### src/rtl/stopwatch_pkg.sv
// Shared constants for the stopwatch count datapath.
// Digit layout in the packed vector is {M1,M0,S1,S0,H1,H0}.
package stopwatch_pkg;
  localparam int BCD_W    = 4;
  localparam int DIGITS_W = 6 * BCD_W;

  localparam int H_MAX  = 9;
  localparam int H1_MAX = 9;
  localparam int S0_MAX = 9;
  localparam int S1_MAX = 5;
  localparam int M0_MAX = 9;
  localparam int M1_MAX = 5;

  localparam int H0_OFF = 0;
  localparam int H1_OFF = 4;
  localparam int S0_OFF = 8;
  localparam int S1_OFF = 12;
  localparam int M0_OFF = 16;
  localparam int M1_OFF = 20;

  localparam logic [DIGITS_W-1:0] MAX_TIME  = 24'h595999;
  localparam logic [DIGITS_W-1:0] ZERO_TIME = 24'h000000;

  typedef logic [BCD_W-1:0] bcd_t;
endpackage

### src/rtl/stopwatch_count_datapath_bcd_digit.sv
// One BCD digit of the ripple chain: inc/dec with carry/borrow.
// Carry/borrow depend only on the request and value, never on hold.
module bcd_digit
  import stopwatch_pkg::*;
#(
  parameter int MAX = 9
) (
  input  logic clk,
  input  logic reset,
  input  logic clr_i,
  input  logic hold_i,
  input  logic inc_i,
  input  logic dec_i,
  output bcd_t q_o,
  output logic carry_o,
  output logic borrow_o
);
  localparam bcd_t MAX_V = bcd_t'(MAX);

  bcd_t q_q, q_d;

  assign carry_o  = inc_i && (q_q == MAX_V);
  assign borrow_o = dec_i && (q_q == '0);
  assign q_o      = q_q;

  // next value: clear, then step unless the chain is held
  always_comb begin
    q_d = q_q;
    if (clr_i)
      q_d = '0;
    else if (!hold_i && inc_i)
      q_d = carry_o ? '0 : q_q + 1'b1;
    else if (!hold_i && dec_i)
      q_d = borrow_o ? MAX_V : q_q - 1'b1;
  end

  // digit register
  always_ff @(posedge clk or posedge reset) begin
    if (reset) q_q <= '0;
    else       q_q <= q_d;
  end
endmodule

### src/rtl/stopwatch_count_datapath.sv
// MM:SS.hh BCD stopwatch count with prescaler, jog, lap and blink.
// Build option STOPWATCH_WRAP_EN: count-up wraps at 59:59.99.
module stopwatch_count_datapath
  import stopwatch_pkg::*;
#(
  parameter int TICK_DIV  = 500000,
  parameter int BLINK_DIV = 12500000,
  parameter int DIV_W     = 24
) (
  input  logic                clk,
  input  logic                reset,
  input  logic                enable,
  input  logic                up,
  input  logic                resetCount,
  input  logic                flashState,
  input  logic                lapState,
  input  logic                manualTrigger,
  output logic                flashing,
  output logic [DIGITS_W-1:0] digits,
  output logic                blank,
  output logic                tick
);
  logic [DIV_W-1:0] presc_q, presc_d;
  logic [DIV_W-1:0] blink_q, blink_d;
  logic             tick_q, flashing_q;
  logic             blank_q, blank_d;
  logic             trig_q, lap_st_q;
  logic [DIGITS_W-1:0] lap_q, count;

  logic wrap_pt, tick_adv, step_try, jog;
  logic step_up, step_dn, jog_up, jog_dn;
  logic term_hit;
  logic c0, c1, c2, c3, c4, c5;
  logic b0, b1, b2, b3, b4, b5;
  bcd_t d0, d1, d2, d3, d4, d5;

  assign jog      = manualTrigger & ~trig_q;
  assign wrap_pt  = enable &&
                    (presc_q == DIV_W'(TICK_DIV - 1));
  assign tick_adv = wrap_pt & ~manualTrigger & ~resetCount;
  assign step_try = tick_adv & ~flashing_q;
  assign step_up  = step_try & up;
  assign step_dn  = step_try & ~up;
  assign jog_up   = jog & up;
  assign jog_dn   = jog & ~up;

`ifdef STOPWATCH_WRAP_EN
  assign term_hit = step_try & b5;
`else
  assign term_hit = step_try & (c5 | b5);
`endif

  bcd_digit #(.MAX(H_MAX)) u_h0 (
    .clk(clk), .reset(reset), .clr_i(resetCount),
    .hold_i(term_hit), .inc_i(step_up), .dec_i(step_dn),
    .q_o(d0), .carry_o(c0), .borrow_o(b0));
  bcd_digit #(.MAX(H1_MAX)) u_h1 (
    .clk(clk), .reset(reset), .clr_i(resetCount),
    .hold_i(term_hit), .inc_i(c0), .dec_i(b0),
    .q_o(d1), .carry_o(c1), .borrow_o(b1));
  bcd_digit #(.MAX(S0_MAX)) u_s0 (
    .clk(clk), .reset(reset), .clr_i(resetCount),
    .hold_i(term_hit), .inc_i(c1 | jog_up),
    .dec_i(b1 | jog_dn),
    .q_o(d2), .carry_o(c2), .borrow_o(b2));
  bcd_digit #(.MAX(S1_MAX)) u_s1 (
    .clk(clk), .reset(reset), .clr_i(resetCount),
    .hold_i(term_hit), .inc_i(c2), .dec_i(b2),
    .q_o(d3), .carry_o(c3), .borrow_o(b3));
  bcd_digit #(.MAX(M0_MAX)) u_m0 (
    .clk(clk), .reset(reset), .clr_i(resetCount),
    .hold_i(term_hit), .inc_i(c3), .dec_i(b3),
    .q_o(d4), .carry_o(c4), .borrow_o(b4));
  bcd_digit #(.MAX(M1_MAX)) u_m1 (
    .clk(clk), .reset(reset), .clr_i(resetCount),
    .hold_i(term_hit), .inc_i(c4), .dec_i(b4),
    .q_o(d5), .carry_o(c5), .borrow_o(b5));

  assign count = {d5, d4, d3, d2, d1, d0};

  // prescaler and blink next-state
  always_comb begin
    presc_d = presc_q;
    if (resetCount)
      presc_d = '0;
    else if (enable)
      presc_d = wrap_pt ? '0 : presc_q + 1'b1;
    blink_d = '0;
    blank_d = 1'b0;
    if (flashState) begin
      blink_d = blink_q + 1'b1;
      blank_d = blank_q;
      if (blink_q == DIV_W'(BLINK_DIV - 1)) begin
        blink_d = '0;
        blank_d = ~blank_q;
      end
    end
  end

  // count control: prescaler, tick pulse, terminal flag
  always_ff @(posedge clk or posedge reset) begin
    if (reset) begin
      presc_q    <= '0;
      tick_q     <= 1'b0;
      flashing_q <= 1'b0;
      trig_q     <= 1'b0;
    end else begin
      presc_q <= presc_d;
      tick_q  <= tick_adv;
      trig_q  <= manualTrigger;
      if (resetCount)    flashing_q <= 1'b0;
      else if (term_hit) flashing_q <= 1'b1;
    end
  end

  // display side: lap capture and blink phase
  always_ff @(posedge clk or posedge reset) begin
    if (reset) begin
      lap_q    <= '0;
      lap_st_q <= 1'b0;
      blink_q  <= '0;
      blank_q  <= 1'b0;
    end else begin
      lap_st_q <= lapState;
      if (lapState && !lap_st_q) lap_q <= count;
      blink_q <= blink_d;
      blank_q <= blank_d;
    end
  end

  assign digits   = lapState ? lap_q : count;
  assign flashing = flashing_q;
  assign blank    = blank_q;
  assign tick     = tick_q;
endmodule

### config.mk
export PLATFORM = ihp-sg13g2
export DESIGN_NAME = stopwatch_count_datapath
export DESIGN_NICKNAME = d
export VERILOG_FILES = /design/src/rtl/stopwatch_pkg.sv /design/src/rtl/stopwatch_count_datapath_bcd_digit.sv /design/src/rtl/stopwatch_count_datapath.sv
export SDC_FILE = /design/constraint.sdc
export NUM_CORES = 1
export LEC_CHECK = 0
export ABC_AREA = 1
export CAP_MARGIN = 40
export CORE_ASPECT_RATIO = 1.4
export CORE_MARGIN = 35
export CORE_UTILIZATION = 55
export CTS_CLUSTER_SIZE = 7
export DETAILED_ROUTE_END_ITERATION = 7
export DONT_BUFFER_PORTS = 1
export GPL_TIMING_DRIVEN = 0
export HOLD_SLACK_MARGIN = 0.1
export PLACE_DENSITY = 0.73
export SLEW_MARGIN = 10
export SYNTH_ARGS = -nofsm -noshare
export SYNTH_HDL_FRONTEND = slang
export SYNTH_HIERARCHICAL = 1
export SYNTH_SLANG_ARGS = --single-unit
### constraint.sdc
create_clock -name clk -period 4.4 [get_ports clk]
set_clock_uncertainty 0.15 [all_clocks]
set_input_delay 0.44 -clock clk [delete_from_list [all_inputs] [get_ports clk]]
set_output_delay 0.44 -clock clk [all_outputs]
set_load 0.01 [all_outputs]
Word level (Yosys, flattened, before mapping) --
Cells that the tools add are included.
Word-level totals: flip-flop bits (word level) 101, input port bits 8, output and inout bits 27, word-level logic and storage cells 137
Operators by class: add/subtract/negate cells 14, equality and inequality tests 9, muxes and demuxes 40, bitwise operators 18, reduce and logical (&&, ||, !) cells 42
Operators by type and width (count):
- 24-bit two-way mux | 6
- 4-bit two-way mux | 30
- 24-bit by 1-bit adder with 24-bit output (second input constant) | 2
- 1-bit logical AND | 26
- 4-bit by 1-bit adder with 4-bit output (second input constant) | 6
- 24-bit by 19-bit equality test with 1-bit output (second input constant) | 1
- 24-bit equality test (second input constant) | 1
- 4-bit logical NOT | 6
- 4-bit by 1-bit subtractor with 4-bit output (second input constant) | 6
- 3-bit nonzero test | 6
- 4-bit equality test (second input constant) | 4
- 1-bit AND | 9
- 4-bit by 3-bit equality test with 1-bit output (second input constant) | 2
- 1-bit inverter | 6
- 1-bit two-way mux | 4
- 2-bit nonzero test | 2
- 1-bit bitwise OR | 3
- 1-bit logical NOT | 2
- 2-bit by 1-bit != test with 1-bit output (second input constant) | 1

Depth between registers and ports, before layout --
depth in word-level cells 20, mapped depth 34, gate-level depth less buffers 34

Modules after synthesis --
Netlist, hierarchy kept.
By module, submodules not included:
- stopwatch_count_datapath | instances 1, cells each 458, area each 6838.4 µm², seq. area each 3772.1 µm²
- bcd_digit at u_h0 ... | instances 4, cells each 52, area each 593.3 µm², seq. area each 196.0 µm²
- bcd_digit at u_m1 ... | instances 2, cells each 51, area each 595.1 µm², seq. area each 196.0 µm²

Least setup slack after synthesis --
OpenSTA, ideal clock, no wires.
kind input to register, start input enable, end register u_m1.q_q[1] (netlist: u_m1/q_o[1]), library setup time 119 ps, arrival time 3329 ps, data required time 4131 ps, setup slack 802 ps, stages 32, buffers on the path 0, path through nand4_1 -> nor2_1 -> nand2_1 -> nor3_1 -> nor2b_1 -> inv_1 -> nor2_1 -> nand4_1 -> inv_1 -> nand4_1 -> inv_1 -> inv_1 -> o21ai_1 -> nand4_1 -> inv_1 -> nand4_1 -> inv_1 -> nand4_1 -> inv_1 -> nand4_1 -> inv_1 -> nor2_1 -> nor2_1 -> inv_4 -> nand2_2 -> inv_1 -> nor2_1 -> nand2_1 -> nand2_1 -> nor2_2 -> nand2b_1 -> nand2_1
On the way: cells in the longest elaborated chain, start to end 18
Ends and longest elaborated chain:
- start: declaration | line stopwatch_count_datapath.sv:12 | input logic enable,
- 1-bit logical AND * | line stopwatch_count_datapath.sv:38 | assign wrap_pt = enable &&
- 1-bit AND * (2 in a row) | line stopwatch_count_datapath.sv:40 | assign tick_adv = wrap_pt & ~manualTrigger & ~resetCount;
- via tick_adv | line stopwatch_count_datapath.sv:30 | logic wrap_pt, tick_adv, step_try, jog;
- 1-bit AND * | line stopwatch_count_datapath.sv:41 | assign step_try = tick_adv & ~flashing_q;
- 1-bit AND * | line stopwatch_count_datapath.sv:43 | assign step_dn = step_try & ~up;
- via step_dn | line stopwatch_count_datapath.sv:31 | logic step_up, step_dn, jog_up, jog_dn;
- 1-bit logical AND * | line stopwatch_count_datapath_bcd_digit.sv:23 | assign borrow_o = dec_i && (q_q == '0);
- via b0 | line stopwatch_count_datapath.sv:34 | logic b0, b1, b2, b3, b4, b5;
- [... 1 more ...]
- via b1 | line stopwatch_count_datapath.sv:34
- [... 2 more ...]
- via b2 | line stopwatch_count_datapath.sv:34
- [... 1 more ...]
- via b3 | line stopwatch_count_datapath.sv:34
- [... 1 more ...]
- via b4 | line stopwatch_count_datapath.sv:34
- [... 1 more ...]
- via b5 | line stopwatch_count_datapath.sv:34
- 1-bit bitwise OR * | line stopwatch_count_datapath.sv:50 | assign term_hit = step_try & (c5 | b5);
- 1-bit AND * | line stopwatch_count_datapath.sv:50
- via term_hit | line stopwatch_count_datapath.sv:32 | logic term_hit;
- 1-bit logical NOT * | line stopwatch_count_datapath_bcd_digit.sv:31, stopwatch_count_datapath_bcd_digit.sv:33
- 1-bit logical AND | line stopwatch_count_datapath_bcd_digit.sv:31 | else if (!hold_i && inc_i)
- 4-bit two-way mux | line stopwatch_count_datapath_bcd_digit.sv:31
- 4-bit two-way mux | line stopwatch_count_datapath_bcd_digit.sv:29 | if (clr_i)
- end signal: assignment | line stopwatch_count_datapath_bcd_digit.sv:40 | else q_q <= q_d;
- end: declaration | line stopwatch_count_datapath_bcd_digit.sv:20 | bcd_t q_q, q_d;
Mark *: on every way through the listed nets, which the timed path passes. The rest lies on a longest branch. The select of a mux whose other input is x is not followed. A chain may end at the register's enable or synchronous reset.

Worst setup path in the final report --
start register presc_q[0], end register u_s1.q_q[0] (netlist: u_s1/q_o[0])
On the way: cells in the longest elaborated chain, start to end 19
Ends and longest elaborated chain:
- start: declaration | line stopwatch_count_datapath.sv:23 | logic [DIV_W-1:0] presc_q, presc_d;
- start signal: assignment | line stopwatch_count_datapath.sv:108 | presc_q <= presc_d;
- 24-bit by 19-bit equality test with 1-bit output * | line stopwatch_count_datapath.sv:39 | (presc_q == DIV_W'(TICK_DIV - 1));
- 1-bit logical AND * | line stopwatch_count_datapath.sv:38
- 1-bit AND * (2 in a row) | line stopwatch_count_datapath.sv:40
- via tick_adv | line stopwatch_count_datapath.sv:30
- 1-bit AND * | line stopwatch_count_datapath.sv:41
- 1-bit AND * | line stopwatch_count_datapath.sv:43
- via step_dn | line stopwatch_count_datapath.sv:31
- 1-bit logical AND * | line stopwatch_count_datapath_bcd_digit.sv:23
- via b0 | line stopwatch_count_datapath.sv:34
- [... 1 more ...]
- via b1 | line stopwatch_count_datapath.sv:34
- [... 2 more ...]
- via b2 | line stopwatch_count_datapath.sv:34
- [... 1 more ...]
- via b3 | line stopwatch_count_datapath.sv:34
- [... 1 more ...]
- via b4 | line stopwatch_count_datapath.sv:34
- [... 1 more ...]
- via b5 | line stopwatch_count_datapath.sv:34
- 1-bit bitwise OR * | line stopwatch_count_datapath.sv:50
- 1-bit AND * | line stopwatch_count_datapath.sv:50
- via term_hit | line stopwatch_count_datapath.sv:32
- 1-bit logical NOT * | line stopwatch_count_datapath_bcd_digit.sv:31, stopwatch_count_datapath_bcd_digit.sv:33
- 1-bit logical AND | line stopwatch_count_datapath_bcd_digit.sv:31
- 4-bit two-way mux | line stopwatch_count_datapath_bcd_digit.sv:31
- 4-bit two-way mux | line stopwatch_count_datapath_bcd_digit.sv:29
- end signal: assignment | line stopwatch_count_datapath_bcd_digit.sv:40
- end: declaration | line stopwatch_count_datapath_bcd_digit.sv:20
Marks and branches as above.

==> flow_summary.json <==
{
  "r2r_end": "u_s1/q_o[0]",
  "synth.ff_latch_count": 101,
  "syn_nets": 776,
  "cpPeakStageDelay_ns": 0.21,
  "cts_tree": "built",
  "core_um2": 18400,
  "endpoint_kind": "flop",
  "fillerInstances": 969,
  "hold_end": "blink_q[0]",
  "grt_pass1_vias": 4952,
  "overflow": 0,
  "wl_per_cell_um": 23.6,
  "r2r_slack_ns": 0.40,
  "grt_antenna_before_repair": 0,
  "initial_core_util_pct": 56.4,
  "taps": 0,
  "cts.sinks": 101,
  "fanout_violations": 1,
  "status": "finished, violations left",
  "min_path_type": "flop to flop",
  "grt_max_degree": 17,
  "combPwrFrac_pct": 10.7,
  "synthTopCellsByArea": "dfrbpq_1, nand2_1, o21ai_1",
  "cp_max_fo": 4,
  "holdPathStages": 1,
  "yosysTopAreaCellShare_pct": 47.6,
  "dpl.cell_count": 797,
  "synth_comb_area_leader": "simple AND/OR/NAND/NOR gates",
  "die_y_um": 233,
  "slew_violations": 0,
  "synth_cells": 768,
  "hold_viol": 0,
  "total_power_mw": 2.52,
  "crit_top_cell": "inv_1",
  "dr.pass1.iters": 4,
  "timing.fmax_ghz": 0.250,
  "max_slew_margin_pct": 88.9,
  "fp.dieW_um": 186,
  "reg2reg_depth": 34,
  "cts_buffers": 17,
  "multiInputGateArea_um2": 4620,
  "ir_drop_v": 0.00273,
  "finalSetupViolCount": 0,
  "sw_frac_of_total_pct": 20.0,
  "cp.required_ns": 4.41,
  "htree_levels": 4,
  "yosys.area.top_type": "dfrbpq_1",
  "static-leakage-power_nw": 489,
  "io_pins": 35,
  "worst_pin_slew_ns": 0.278,
  "drtIter0Drc": 274,
  "timing.rr.start": "presc_q[0]",
  "synth_mux_area_share_pct": 0,
  "clk_root_buffer_cell": "buf_8",
  "route.detailed.drc": 0,
  "ant_nets": 0,
  "internal-power_mw": 2.01,
  "wl_mm": 19.7,
  "ff_latch_area_um2": 4950,
  "clk_pin_slew_ns": 0.03,
  "synth-compound-area-share_pct": 8.86,
  "switchingPower_mw": 0.502,
  "share_seq_of_total_power_pct": 56.4,
  "synthTopCellsByCount": "nand2_1, inv_1, dfrbpq_1",
  "min_from": "blink_q[0]",
  "synth_area_per_cell_um2": 13.5,
  "clkLatencyLatePin_ns": 0.30,
  "slowest_stage": "dfrbpq_1",
  "critPathArrivalTime_ns": 4.02,
  "antenna_cells": 0,
  "start_kind": "flop",
  "synth-xor-area-share_pct": 2.23,
  "criticalPathCategory": "flop to flop",
  "maxCapViolCount": 0,
  "area_delta_synth_final_pct": 11.2,
  "synth.most_common_cell": "nand2_1",
  "clk_path_buf_depth": 2,
  "violations": "max-fanout violations",
  "portBuffers": 0,
  "dp_hpwl_mm": 15.1,
  "final_cells": 836,
  "setup_slack_ns": 0.395,
  "yosys_warnings": 9,
  "gp_congestion": 0.496,
  "via_count": 5229,
  "p_clk_share_pct": 32.9,
  "rows": 42,
  "syn-cell-area_um2": 10400,
  "grt_pass1_wl_mm": 31.2,
  "period_minus_slack_ns": 4.00,
  "fp.dieArea_um2": 43300,
  "pwr_density_cell_nw_per_um2": 218,
  "grt_usage_pct": 6.14,
  "nNetsFinal": 835,
  "vias_per_cell": 6.25,
  "fin_crit_sh_pct": 91.0,
  "synth_cell_types": 27,
  "place_ws_ns": 0.0462,
  "synth_ff_type": "dfrbpq_1",
  "final_layout_size_suffix_gt1_share_pct": 7.42,
  "synth-simple-area-share_pct": 33.3,
  "ys_seq_area_share_pct": 47.6
}
-- worst max-delay path: cells and delay by family (launching register included) --
kind | cells | cell delay [ns]
AO/OA/AOI/OAI | 2 | 0.10
flip-flops | 1 | 0.21
buffers and inverters | 13 | 0.95
AND/OR/NAND/NOR | 19 | 2.45
-- routing by layer --
layer	vias up	routed length (µm)	GRT usage [%]	part of all wire, %
Metal3	183	7590	8.62	38
Metal5	-	0	0	0
Metal1	2649	-	-	-
Metal2	2397	10900	16.2	55
Metal4	0	1200	0.481	6.1
-- worst max path at each step --
stage | from | slack (ns) | to
6_report | presc_q[0] | 0.40 | u_s1/q_o[0]
3_3_place_gp | enable | -0.02 | u_s1/q_o[1]
2_1_floorplan | enable | 0.80 | u_m1/q_o[1]
5_1_grt | presc_q[11] | -0.02 | u_s1/q_o[0]
3_5_place_dp | enable | 0.05 | u_m0/q_o[2]
4_1_cts | presc_q[0] | 0.06 | u_m0/q_o[2]
-- metrics by stage --
stage	util, %	TNS, ns	cell area [µm²]	hold slack, ns
after floorplan	-	0	10400	0.109
after global placement	56.4	-0.0385	10400	0.118
after detailed placement	57.5	0	10600	0.131
after CTS	62.3	0	11500	0.141
after global routing	62.7	-0.0526	11600	0.133
final	62.7	0	11600	0.139
-- registers in the layout, indices dropped and copies added (netlist names), 4 cells and up --
signal    flops
u_h0/q_o      4
u_s1/q_o      4
lap_q        24
u_m0/q_o      4
u_s0/q_o      4
blink_q      24
u_m1/q_o      4
presc_q      24
u_h1/q_o      4
-- cell usage in the layout (no fill, tap or decap), types with 3 or more instances in the layout --
master         count
nand2_2            3
nor3_2             7
nor3_1            34
dfrbpq_1         101
inv_4              8
and2_1             6
nor2_1            64
xnor2_1           16
nand2b_2           5
a21oi_1           20
nor4_1             3
inv_1            124
and3_1             5
inv_2              4
nor2b_1           19
dlygate4sd3_1      4
buf_1             48
nor2_2            13
nand3_1           31
a22oi_1            3
buf_16            16
nor2b_2            3
nand4_1           21
nand2b_1          13
o21ai_1           75
nand2_1          184
-- power by group through the flow --
stage / clock [mW] / combinational, mW / sequential [mW]
finish: 0.829 / 0.269 / 1.42
global route: 0.877 / 0.303 / 1.43
CTS: 0.841 / 0.270 / 1.42
detailed placement: 0 / 0.265 / 1.43
global placement: 0 / 0.248 / 1.43
floorplan: 0 / 0.205 / 1.42
-- cell type report --
type                       count  area share (%)
clock buffer                  17            6.48
timing repair buffer          40            3.03
sequential                   101            42.8
clock inverter                11           0.518
multi-input combinational    528            40.0
buffer                        14           0.879
inverter                     125            6.32
-- cell families after synthesis --
family | Yosys count
DFF | 101
AOI/OAI and AO/OA | 100
and+or+nand+nor | 412
xor gates and xnor gates | 16
buffers and inverters | 139
-- what timing repair did --
action,CTS,global route
hold endpoints to repair,7,0
endpoints found under the setup margin,0,25
setup buffers,0,7
gates resized for setup,0,3
hold buffers,4,0
No activity file was read; power rests on OpenSTA's default activity.
